<file path="config.mk">
export PLATFORM = ihp-sg13g2
export DESIGN_NAME = otter_cu_fsm
export DESIGN_NICKNAME = d
export VERILOG_FILES = /design/src/rtl/otter_cu_fsm.sv
export SDC_FILE = /design/constraint.sdc
export NUM_CORES = 1
export LEC_CHECK = 0
export ABC_AREA = 0
export BUFFER_PORTS_ARGS = -buffer_cell sg13g2_buf_2
export CORE_AREA = 22 22 85 88
export DETAILED_ROUTE_END_ITERATION = 16
export DIE_AREA = 0 0 107 110
export GPL_ROUTABILITY_DRIVEN = 0
export PLACE_DENSITY = 0.34
export SYNTH_ARGS = -nofsm -noshare
export SYNTH_HDL_FRONTEND = slang
export SYNTH_SLANG_ARGS = --single-unit
</file>
<file path="constraint.sdc">
create_clock -name CLK -period 0.8 [get_ports CLK]
set_input_delay 0 -clock CLK [delete_from_list [all_inputs] [get_ports CLK]]
set_output_delay 0 -clock CLK [all_outputs]
set_load 0.1 [all_outputs]
</file>
<file path="src/rtl/otter_cu_fsm.sv">
// Multicycle OTTER RV32I control FSM: sequences fetch, execute, load writeback and interrupt entry.
// Latency: non-load MEM_LAT+1 cycles, load 2*MEM_LAT+1 cycles, interrupt entry +1 cycle.
// Backpressure: none; memories are assumed to return data a fixed MEM_LAT cycles after the read enable.
module otter_cu_fsm #(
    parameter int MEM_LAT = 1,      // memory read latency, 1..4, shared by fetch and data ports
    parameter bit INTR_EN = 1'b1    // 0 removes interrupt entry entirely
) (
    input  logic       CLK,
    input  logic       RST,
    input  logic       INTR,
    input  logic       mie,
    input  logic [6:0] ir6to0,
    input  logic [2:0] ir14to12,
    output logic       PC_WE,
    output logic       RF_WE,
    output logic       memRDEN1,
    output logic       memRDEN2,
    output logic       memWE2,
    output logic       csr_WE,
    output logic       int_taken,
    output logic       mret_exec,
    output logic       illegal,
    output logic       rst_out,
    output logic [2:0] state
);

    // State encodings are fixed so the debug port stays compatible with existing tooling.
    localparam logic [2:0] ST_INIT  = 3'd0;
    localparam logic [2:0] ST_FETCH = 3'd1;
    localparam logic [2:0] ST_EXEC  = 3'd2;
    localparam logic [2:0] ST_WB    = 3'd3;
    localparam logic [2:0] ST_INTR  = 3'd4;

    localparam logic [6:0] OP_LOAD   = 7'b0000011;
    localparam logic [6:0] OP_STORE  = 7'b0100011;
    localparam logic [6:0] OP_BRANCH = 7'b1100011;
    localparam logic [6:0] OP_JAL    = 7'b1101111;
    localparam logic [6:0] OP_JALR   = 7'b1100111;
    localparam logic [6:0] OP_OP     = 7'b0110011;
    localparam logic [6:0] OP_IMM    = 7'b0010011;
    localparam logic [6:0] OP_LUI    = 7'b0110111;
    localparam logic [6:0] OP_AUIPC  = 7'b0010111;
    localparam logic [6:0] OP_SYSTEM = 7'b1110011;

    localparam logic [2:0] F3_MRET  = 3'b000;
    localparam logic [2:0] F3_CSRRW = 3'b001;

    // Wait counter only needs to reach MEM_LAT-1; one extra code keeps MEM_LAT=1 at a legal width.
    localparam int            CW       = $clog2(MEM_LAT + 1);
    localparam logic [CW-1:0] CNT_ONE  = CW'(1);
    localparam logic [CW-1:0] CNT_LAST = CW'(MEM_LAT - 1);

    logic [2:0]    cur_st;
    logic [2:0]    nxt_st;
    logic [CW-1:0] cnt;
    logic          done;
    logic          take_int;

    assign done     = (cnt == CNT_LAST);
    // Interrupts are only considered on the last cycle of an instruction, where this is consulted.
    assign take_int = INTR_EN && INTR && mie;
    assign state    = cur_st;

    // State register and wait counter; the counter restarts on every state change.
    always_ff @(posedge CLK or posedge RST) begin
        if (RST) begin
            cur_st <= ST_INIT;
            cnt    <= '0;
        end else begin
            cur_st <= nxt_st;
            if (nxt_st != cur_st) begin
                cnt <= '0;
            end else if ((cur_st == ST_FETCH) || (cur_st == ST_WB)) begin
                cnt <= cnt + CNT_ONE;
            end
        end
    end

    // Next-state selection and Moore/decoder outputs from state, counter and the stable IR.
    always_comb begin
        nxt_st    = cur_st;
        PC_WE     = 1'b0;
        RF_WE     = 1'b0;
        memRDEN1  = 1'b0;
        memRDEN2  = 1'b0;
        memWE2    = 1'b0;
        csr_WE    = 1'b0;
        int_taken = 1'b0;
        mret_exec = 1'b0;
        illegal   = 1'b0;
        rst_out   = 1'b0;
        case (cur_st)
            ST_INIT: begin
                rst_out = 1'b1;
                nxt_st  = ST_FETCH;
            end
            ST_FETCH: begin
                memRDEN1 = 1'b1;
                if (done) begin
                    nxt_st = ST_EXEC;
                end
            end
            ST_EXEC: begin
                // Every non-load retires here, so PC advances now; loads defer it to WB.
                PC_WE  = 1'b1;
                nxt_st = take_int ? ST_INTR : ST_FETCH;
                case (ir6to0)
                    OP_LOAD: begin
                        PC_WE    = 1'b0;
                        memRDEN2 = 1'b1;
                        nxt_st   = ST_WB;
                    end
                    OP_STORE: begin
                        memWE2 = 1'b1;
                    end
                    OP_BRANCH, OP_JAL: begin
                    end
                    OP_JALR, OP_OP, OP_IMM, OP_LUI, OP_AUIPC: begin
                        RF_WE = 1'b1;
                    end
                    OP_SYSTEM: begin
                        if (ir14to12 == F3_CSRRW) begin
                            RF_WE  = 1'b1;
                            csr_WE = 1'b1;
                        end else if (ir14to12 == F3_MRET) begin
                            mret_exec = 1'b1;
                        end else begin
                            illegal = 1'b1;
                        end
                    end
                    default: begin
                        // Unknown opcode: flag it and step over it.
                        illegal = 1'b1;
                    end
                endcase
            end
            ST_WB: begin
                memRDEN2 = 1'b1;
                if (done) begin
                    RF_WE  = 1'b1;
                    PC_WE  = 1'b1;
                    nxt_st = take_int ? ST_INTR : ST_FETCH;
                end
            end
            ST_INTR: begin
                int_taken = 1'b1;
                PC_WE     = 1'b1;
                nxt_st    = ST_FETCH;
            end
            default: begin
                // Unused encodings recover through INIT.
                nxt_st = ST_INIT;
            end
        endcase
    end

endmodule

</file>
; ---- Word-level counts from Yosys, hierarchy flattened
; Cells that the tools add are included.
[classes]
addsub = 1
eq_ne = 16
n_mux = 30
n_reduce_logical = 8
[ops]
columns = cell, n
row1 = $eq A7 B7 Y1 const B, 4
row2 = $eq A7 B6 Y1 const B, 3
row3 = $mux W1, 20
row4 = $eq A7 B5 Y1 const B, 2
row5 = $mux W3, 4
row6 = $pmux W3 S4, 1
row7 = $reduce_or A9 Y1, 1
row8 = $pmux W1 S2, 4
row9 = $eq A7 B2 Y1 const B, 1
row10 = $eq A3 B1 Y1 const B, 2
row11 = $eq A3 B2 Y1 const B, 2
row12 = $logic_not A3 Y1, 2
row13 = $reduce_or A5 Y1, 1
row14 = $eq A3 B3 Y1 const B, 1
row15 = $ne A3 B3 Y1, 1
row16 = $pmux W1 S3, 1
row17 = $reduce_bool A2 Y1, 1
row18 = $reduce_or A2 Y1, 1
row19 = $add A1 B1 Y1 const B, 1
row20 = $logic_and A1 B1 Y1, 1
row21 = $logic_or A1 B1 Y1, 1
[word_totals]
reg_bits = 4
in_bits = 14
out_inout_bits = 13
word_cells = 57

; ---- Depth between registers and ports, before layout
; Gate-level depths: netlist (run 1).
[depth]
ltp_word = 6
depth_mapped = 4
mapped_depth_nobuf = 4

; ---- Worst setup path before layout (run 1)
; No wires, ideal clock.
[synth_timing]
path_kind = reg-to-reg
start = reg cur_st[0], in the netlist state[0]
end = reg cur_st[1], in the netlist state[1]
setup_ns = 0.128
arrival_time_ns = 1.861
required_ns = 0.672
path_slack_ns = -1.189
path_stages_with_launch = 4
n_path_buf = 0
synth_period_minus_slack_ns = 1.989
path_cell_list = dfrbpq_1 inv_1 nor3_1 nand2b_1
[synth_between]
elab_chain_len = 3
elab_cells_between_ends = 7
cone_classes = eq/ne: 4 / mux: 1 / reduce/logical: 2
[synth_rtl]
columns = element, line
row1 = "start, declared", 53  ; logic [2:0] cur_st;
row2 = "start signal, assigned", 70  ; cur_st <= nxt_st;
row3 = $eq A3 B3 Y1 / $logic_not A3 Y1 (equally long branches), 92  ; case (cur_st)
row4 = $reduce_or A2 Y1 (no line), -
row5 = $pmux W3 S4 *, 92
row6 = named net nxt_st[1], 54  ; logic [2:0] nxt_st;
; Mark *: on every way through the listed nets, which the timed path passes. The rest lies on a longest branch.
; A chain may end at the register's enable or synchronous reset.

; ---- Worst setup path after layout (run 1)
[layout_timing]
start = reg cur_st[2], in the netlist state[2]
end = out illegal
[layout_between]
elab_chain_len = 2
[layout_rtl]
columns = element, line
row1 = $eq A3 B2 Y1, 92
row2 = $mux W1, 92
row3 = "end, declared", 22  ; output logic illegal,
; Every way passes these cells.

==> results_dict.tcl, run 1 <==
set metrics [dict create \
    worstPathMaxFanout 7 \
    cts_buffer_depth 2 \
    setup_tns_ns -1.126 \
    cap_violations 0 \
    cp.required_ns 0.80 \
    tap_cells 0 \
    startpoint "state[2]" \
    rsz0062_at_grt "yes" \
    cts_sinks 3 \
    syn_to_final_growth_pct 135.4 \
    ioPinCount 27 \
    start_util 0.1370 \
    hold_ws_ns 0.03207 \
    grtUsageTotal 0.02516 \
    dp_cells 83 \
    avgRoutedWirePerCell_um 22.48 \
    violations "negative setup slack" \
    grt_pass1_wl_um 3060 \
    multi_input_area_um2 430.0 \
    rows 17 \
    synth.distinct_cells 17 \
    hold_buffers 0 \
    cts_tree "done" \
    cts_buffers 3 \
    synth-seq-cells 3 \
    place_ws_ns -0.04794 \
    drc 0 \
    die_area_um2 11770 \
    antenna_found_initial 0 \
    ir_worst_vdd_uv 5921 \
    antenna_left 0 \
    regArea_um2 152.4 \
    max_freq_mhz 1009 \
    fp.dieW_um 107 \
    startpoint_type "register" \
    nNetsFinal 105 \
    holdCritStartpoint "INTR" \
    status "finished, violations left" \
    grt_pass1_vias 484 \
    crit_path_top_delay_cell "dfrbpq_2" \
    yosysWarnings 1 \
    path_class "register to primary output" \
    p_leak_nw 184.1 \
    dr_total_vias 434 \
    fin_skew_ns 0.004140 \
    power_mw 2.094 \
    drive_gt1_frac 0.5667 \
    max_stage_delay_ns 0.18 \
    hold_viol 0 \
    power_density_nw_per_um2 1607 \
    clkTransAtPathRegs_ns 0.03 \
    dp_hpwl_um 1778 \
    via_per_inst 4.822 \
    worst_pin_slew_ns 0.2315 \
    gr-total-overflow 0 \
    relSlewSlack 0.9077 \
    layout_setup_ws_ns -0.1908 \
    dieHeight_um 110 \
    htree_levels 1 \
    synth_cells 48 \
    rrSetupSlack_ns 0.01 \
    crit_chain "nand2b_2 > buf_1 > buf_8 > nand2b_1 > a221oi_1 > buf_2 > buf_16" \
    clock_latency_ns 0.14 \
    fp.coreArea_um2 4041 \
    fin_cells 90 \
    syn_nets 62 \
    wl_um 2023 \
    drt-pass1-iter-count 2 \
    synthesis.area_um2 553.4 \
    hp-class "input port to register" \
    port_buffers 26 \
    setup_viol 7 \
    num_antenna_cells 0 \
    grt_max_degree 8 \
    drv_fanout 0 \
    cts_root_buffer "buf_2" \
    fin_crit_ns 0.9908 \
    critPathCaptureType "primary output" \
    drt_iter0_drc 17 \
    fill_cells 281 \
    reg2reg_from "state[2]" \
    seq_area_frac_synth 0.2656 \
    largest_register_ffs 3 \
    finalCritPeriodShare 1.238 \
    worst-endpoint-arrival_ns 0.99 \
    slew_violations 0 \
    avgSynthCellArea_um2 11.53 \
]
## final timing paths
kind	cells past startpoint	endpoint
worst max-delay path	7	illegal
worst min-delay path	3	state[2]
worst max register to register	5	state[1]
worst min register to register	4	state[0]
max in group asynchronous	2	state[0]
min in group asynchronous	2	state[2]
## per-stage QoR
step | cell area, um2 | utilization
detailed placement | 1147 | 0.2838
CTS | 1225 | 0.3031
global route | 1303 | 0.3224
global placement | 1147 | 0.2838
finish | 1303 | 0.3224
floorplan | 584.2 | -
## timing repair
action,4_1_cts,5_1_grt
cloned,0,0
resized for setup,5,11
pin swaps,2,2
setup buffers,1,2
endpoints found under the setup margin,11,12
## final cells by class
| cell class | count | area share |
|---|---|---|
| multi-input combinational | 41 | 0.3301 |
| timing repair buffer | 38 | 0.5056 |
| clock inverter | 1 | 0.004178 |
| clock buffer | 3 | 0.02089 |
| sequential | 3 | 0.1170 |
| inverter | 4 | 0.02228 |
## worst max-delay path: cells and delay by family (launching register included)
kind | cells | cell delay, ns
buffers and inverters | 4 | 0.39
and+or+nand+nor | 2 | 0.19
DFF | 1 | 0.18
AOI/OAI and AO/OA | 1 | 0.09
## per-layer routing
layer,up-vias,GRT usage,wire [um]
Metal2,186,0.05025,934
Metal4,0,0,0
Metal3,0,0.05000,1089
Metal5,-,0,0
Metal1,248,-,-
## cells in the mapped netlist
library cell,number,area share
nor2_1,5,0.066
or3_1,1,0.023
and3_1,2,0.046
nor3_1,7,0.11
nand3_1,1,0.016
or2_1,2,0.033
and2_1,1,0.016
nor4_2,1,0.039
nand2b_2,1,0.026
nand2b_1,5,0.082
o21ai_1,4,0.066
a221oi_1,1,0.026
inv_1,4,0.039
nor2b_1,2,0.033
dfrbpq_1,3,0.27
nand2_1,7,0.092
a21oi_1,1,0.016
## power by group
group	internal [mW]	switching, mW	total, mW
combinational	0.671	0.979	1.65
sequential	0.289	0.0283	0.317
clock	0.0768	0.0486	0.126
## placed cells by master, fill, tap and decap left out, drive strengths merged
cell / Yosys / routed
nor2: 5 / 5
nand2: 7 / 7
o21ai: 4 / 4
nor4: 1 / 1
or2: 2 / 2
nor2b: 2 / 2
and3: 2 / 2
dfrbpq: 3 / 3
a221oi: 1 / 1
inv: 4 / 5
a21oi: 1 / 1
nand3: 1 / 1
and2: 1 / 1
or3: 1 / 1
nor3: 7 / 7
nand2b: 6 / 6
buf: 0 / 41
## kinds of logic after synthesis
kind of cell           count (synthesis)  share of synthesized area
AOI/OAI and AO/OA                      6                     0.1082
buffers and inverters                  4                    0.03934
DFF                                    3                     0.2656
and+or+nand+nor                       35                     0.5869
Power figures use the tool's default switching activity.
==> inputs of run 2 (changes only) <==
CORE_AREA = 20 20 83 86   (was 22 22 85 88)
DIE_AREA = 0 0 103 106   (was 0 0 107 110)
SKIP_LAST_GASP = 1   (was unset)
==> results_dict.tcl, run 2 (synthesis gave the netlist of run 1 again) <==
set metrics [dict create \
    status "finished, violations left" \
    violations "negative setup slack" \
    finalCritPeriodShare 1.270 \
    fin_skew_ns 0.005129 \
    antenna_left 0 \
    cts_sinks 3 \
    power_density_nw_per_um2 1535 \
    cp.required_ns 0.80 \
    drc 0 \
    drv_fanout 0 \
    dp_hpwl_um 1700 \
    wl_um 1970 \
    critical-path-top-delay-family "simple AND/OR/NAND/NOR gates" \
    tap_cells 0 \
    power_mw 1.983 \
    setup_viol 8 \
    crit_path_top_delay_cell "dfrbpq_2" \
    avgRoutedWirePerCell_um 21.41 \
    syn_to_final_growth_pct 133.4 \
    dieHeight_um 106 \
    startpoint_type "register" \
    cts_buffers 3 \
    cts_buffer_depth 2 \
    drive_gt1_frac 0.5543 \
    worst-endpoint-arrival_ns 1.02 \
    grt_pass1_wl_um 3002 \
    fin_cells 92 \
    grt_max_degree 8 \
    max_freq_mhz 984.5 \
    crit_buf_inv 3 \
    layout_common_cells "buf_2, buf_1, buf_8, buf_16" \
    ir_worst_vdd_uv 7741 \
    cts_root_buffer "buf_2" \
    num_antenna_cells 0 \
    cap_violations 0 \
    start_util 0.1466 \
    dr_total_vias 435 \
    relSlewSlack 0.9106 \
    hp-class "input port to register" \
    multi_input_area_um2 417.3 \
    largest_register_ffs 3 \
    final_common_cell "buf_2" \
    p_leak_nw 167.8 \
    post_dp_cell_area_um2 1145 \
    via_per_inst 4.728 \
    fill_cells 264 \
    fp.coreArea_um2 3774 \
    place_ws_ns -0.06165 \
    ioPinCount 27 \
    max_stage_delay_ns 0.18 \
    worst_pin_slew_ns 0.2241 \
    grt_pass1_vias 468 \
    clock_latency_ns 0.14 \
    drt-pass1-iter-count 4 \
    hold_viol 0 \
    antenna_found_initial 0 \
    layout_setup_ws_ns -0.2157 \
    dp_cells 84 \
    rows 16 \
    nNetsFinal 107 \
    fin_area_um2 1292 \
    clkTransAtPathRegs_ns 0.03 \
    hold_ws_ns 0.03237 \
    hold_buffers 0 \
    cts_tree "done" \
    grtUsageTotal 0.02620 \
    fin_crit_ns 1.016 \
    slew_violations 0 \
    die_area_um2 10920 \
    worstPathMaxFanout 4 \
    path_class "register to primary output" \
    regArea_um2 152.4 \
    fp.dieW_um 103 \
    critPathCaptureType "primary output" \
    drt_iter0_drc 9 \
    port_buffers 26 \
    htree_levels 1 \
    rsz0062_at_grt "yes" \
    crit_chain "nand2b_2 > nor4_2 > buf_1 > inv_2 > nor3_2 > buf_16" \
    gr-total-overflow 0 \
]
[run 2: changes by cell type in the layout (fill, tap and decap cells not counted), sizes merged]
cell / change
buf: +2
[run 2: final cells by class]
class / instances / area share
multi-input combinational: 41 / 0.3230
timing repair buffer: 40 / 0.5098
sequential: 3 / 0.1180
inverter: 4 / 0.02388
clock buffer: 3 / 0.02107
clock inverter: 1 / 0.004213
[run 2: worst paths after layout]
path,start,endpoint,slack [ns],cells past startpoint
worst min register to register,state[1],state[2],0.46,4
worst max-delay path,state[2],memWE2,-0.22,6
worst min-delay path,INTR,state[2],0.03,3
min in group asynchronous,RST,state[2],0.12,2
worst max register to register,state[2],state[1],-0.01,5
max in group asynchronous,RST,state[1],0.65,2
[run 2: per-stage QoR]
stage,TNS (ns),utilization
2_1_floorplan,-4.314,-
3_3_place_gp,-0.06723,0.3034
3_5_place_dp,-0.1252,0.3034
4_1_cts,-1.235,0.3260
5_1_grt,-1.897,0.3423
6_report,-1.237,0.3423
[run 2: tightest hold or removal path, stage by stage]
cell and delay [ns]:
buf_2 0.06, nand2_1 0.04, nor3_1 0.04
[run 2: what timing repair did]
item / CTS / global route
setup buffers: 6 / 4
resized for setup: 8 / 7
pin swaps: 3 / 2
setup endpoints to repair: 10 / 10
[run 2: where the power goes]
group	internal, mW	total (mW)	switching, mW
combinational	0.589	1.54	0.952
sequential	0.289	0.316	0.0268
clock	0.0768	0.126	0.0492
total	0.955	1.98	1.03
[run 2: routing by layer]
metal	up-vias	track usage	wire (um)
Metal1	252	-	-
Metal4	0	0	4
Metal3	2	0.05003	1051
Metal5	-	0	0
Metal2	181	0.05517	914
==> inputs of run 3 (changes only) <==
--- a/config.mk
+++ b/config.mk
@@ -13,3 +13,3 @@
 export GPL_ROUTABILITY_DRIVEN = 0
-export PLACE_DENSITY = 0.34
+export PLACE_DENSITY = 0.33
 export SKIP_LAST_GASP = 1
==> constraint.sdc (replaced) <==
create_clock -name CLK -period 1.1 [get_ports CLK]
set_input_delay 0 -clock CLK [delete_from_list [all_inputs] [get_ports CLK]]
set_output_delay 0 -clock CLK [all_outputs]
set_load 0.01 [all_outputs]
==> results_dict.tcl, run 3 (synthesis gave the netlist of run 1 again) <==
set metrics [dict create \
    tap_cells 0 \
    cts_buffers 3 \
    hold_viol 0 \
    rsz0062_at_grt "no" \
    antenna_left 0 \
    dieHeight_um 106 \
    r2r_cells 4 \
    ioPinCount 27 \
    largest_register_ffs 3 \
    max_stage_delay_ns 0.20 \
    worst_pin_slew_ns 0.1799 \
    finalCritPeriodShare 0.9131 \
    start_util 0.1466 \
    gr-total-overflow 0 \
    worst-endpoint-arrival_ns 1.00 \
    cts_root_buffer "buf_2" \
    reg2reg_from "state[2]" \
    post_dp_cell_area_um2 789.3 \
    avgRoutedWirePerCell_um 21.88 \
    relSlewSlack 0.9283 \
    p_leak_nw 180.5 \
    dp_cells 74 \
    path_class "register to primary output" \
    power_uw 637.3 \
    dp_hpwl_um 1578 \
    crit_path_top_delay_cell "dfrbpq_1" \
    grt_pass1_wl_um 2800 \
    antenna_found_initial 0 \
    clkTransAtPathRegs_ns 0.03 \
    clock_latency_ns 0.13 \
    setup_tns_ns 0 \
    nNetsFinal 97 \
    die_area_um2 10920 \
    fp.dieW_um 103 \
    fin_crit_ns 1.004 \
    worstPathMaxFanout 5 \
    endpoint "memWE2" \
    cts_sinks 3 \
    grt_max_degree 9 \
    internal-power_uw 407.2 \
    cts_buffer_depth 2 \
    r2r-end "state[1]" \
    fill_cells 300 \
    syn_to_final_growth_pct 53.77 \
    grtUsageTotal 0.02389 \
    htree_levels 1 \
    num_antenna_cells 0 \
    fin_skew_ns 0.001711 \
    drv_fanout 0 \
    clockPowerShare 0.140 \
    port_buffers 26 \
    hp-class "input port to register" \
    status "completed" \
    rrSetupSlack_ns 0.27 \
    cap_violations 0 \
    cts_tree "done" \
    sw_frac_of_total 0.3607 \
    hold_buffers 0 \
    crit_chain "nand2b_2 > nor4_2 > buf_1 > inv_1 > nor3_1 > buf_2" \
    fp.coreArea_um2 3774 \
    drive_gt1_frac 0.3780 \
    ir_worst_vdd_uv 4138 \
    drt_iter0_drc 26 \
    layout_common_cells "buf_2, nor3_1, nand2_1" \
    startpoint_type "register" \
    wl_um 1794 \
    final_common_cell "buf_2" \
    p_switching_uw 229.9 \
    p_seq_frac 0.369 \
    drt-pass1-iter-count 2 \
    fin_area_um2 851.0 \
    dr_total_vias 388 \
    fin_cells 82 \
    max_freq_mhz 995.6 \
    power_density_nw_per_um2 748.9 \
    startpoint "state[2]" \
    cts_resized 0 \
    setup_viol 0 \
    grt_pass1_vias 431 \
    critPathCaptureType "primary output" \
    rows 16 \
    drc 0 \
    p_comb_frac 0.491 \
    via_per_inst 4.732 \
    cp.required_ns 1.10 \
    slew_violations 0 \
]
## run 3: cell count changes in the layout (fill, tap and decap cells not counted), sizes merged
cell / before / now
buf: 43 / 33
## run 3: worst min-delay path by stage
stage	slack, ns	depth (start not counted)	to	startpoint
CTS	0.04	3	state[2]	INTR
finish	0.04	3	state[2]	INTR
global route	0.06	3	state[2]	INTR
detailed placement	0.17	3	mret_exec	ir14to12[0]
floorplan	0.04	1	mret_exec	ir14to12[0]
global placement	0.17	3	mret_exec	ir14to12[0]
## run 3: area by class of cell
type / instances / area (um2) / area share
Timing Repair Buffer: 30 / 264.9 / 0.3113
Clock buffer: 3 / 27.22 / 0.03198
Inverter: 4 / 21.77 / 0.02559
Multi-Input combinational cell: 41 / 384.7 / 0.4520
Sequential cell: 3 / 147.0 / 0.1727
Clock inverter: 1 / 5.443 / 0.006397
## run 3: metrics by stage
stage	utilization	hold slack [ns]	setup slack [ns]
finish	0.2255	0.04047	0.09559
global route	0.2255	0.05981	0.02859
CTS	0.2178	0.03916	0.04830
detailed placement	0.2091	0.1713	0.1962
global placement	0.2091	0.1693	0.2272
floorplan	-	0.03763	0.2996
## run 3: repair_timing
action	4_1_cts	5_1_grt
setup endpoints to repair	0	2
setup buffers	0	4
endpoints found under the hold margin	0	0
## run 3: power by group through the flow
stage | Sequential, mW | Clock [mW] | Combinational, mW
after floorplan | 0.238 | 0 | 0.147
after detailed placement | 0.238 | 0 | 0.310
after global routing | 0.243 | 0.0965 | 0.357
final | 0.235 | 0.0890 | 0.313
after global placement | 0.240 | 0 | 0.317
after CTS | 0.237 | 0.0920 | 0.311
## run 3: routing by layer
metal / GRT usage / vias up / part of all wire / wire length (um)
Metal1: - / 231 / - / -
Metal2: 0.06897 / 153 / 0.61 / 1089
Metal3: 0.03226 / 4 / 0.39 / 693
Metal4: 0 / 0 / 0.0056 / 10
Metal5: 0 / - / 0 / 0
## run 3: critical path: cells and delay by family, from the launching register on
family,cells,cell delay [ns]
and+or+nand+nor,3,0.41
DFF,1,0.20
buffers and inverters,3,0.25
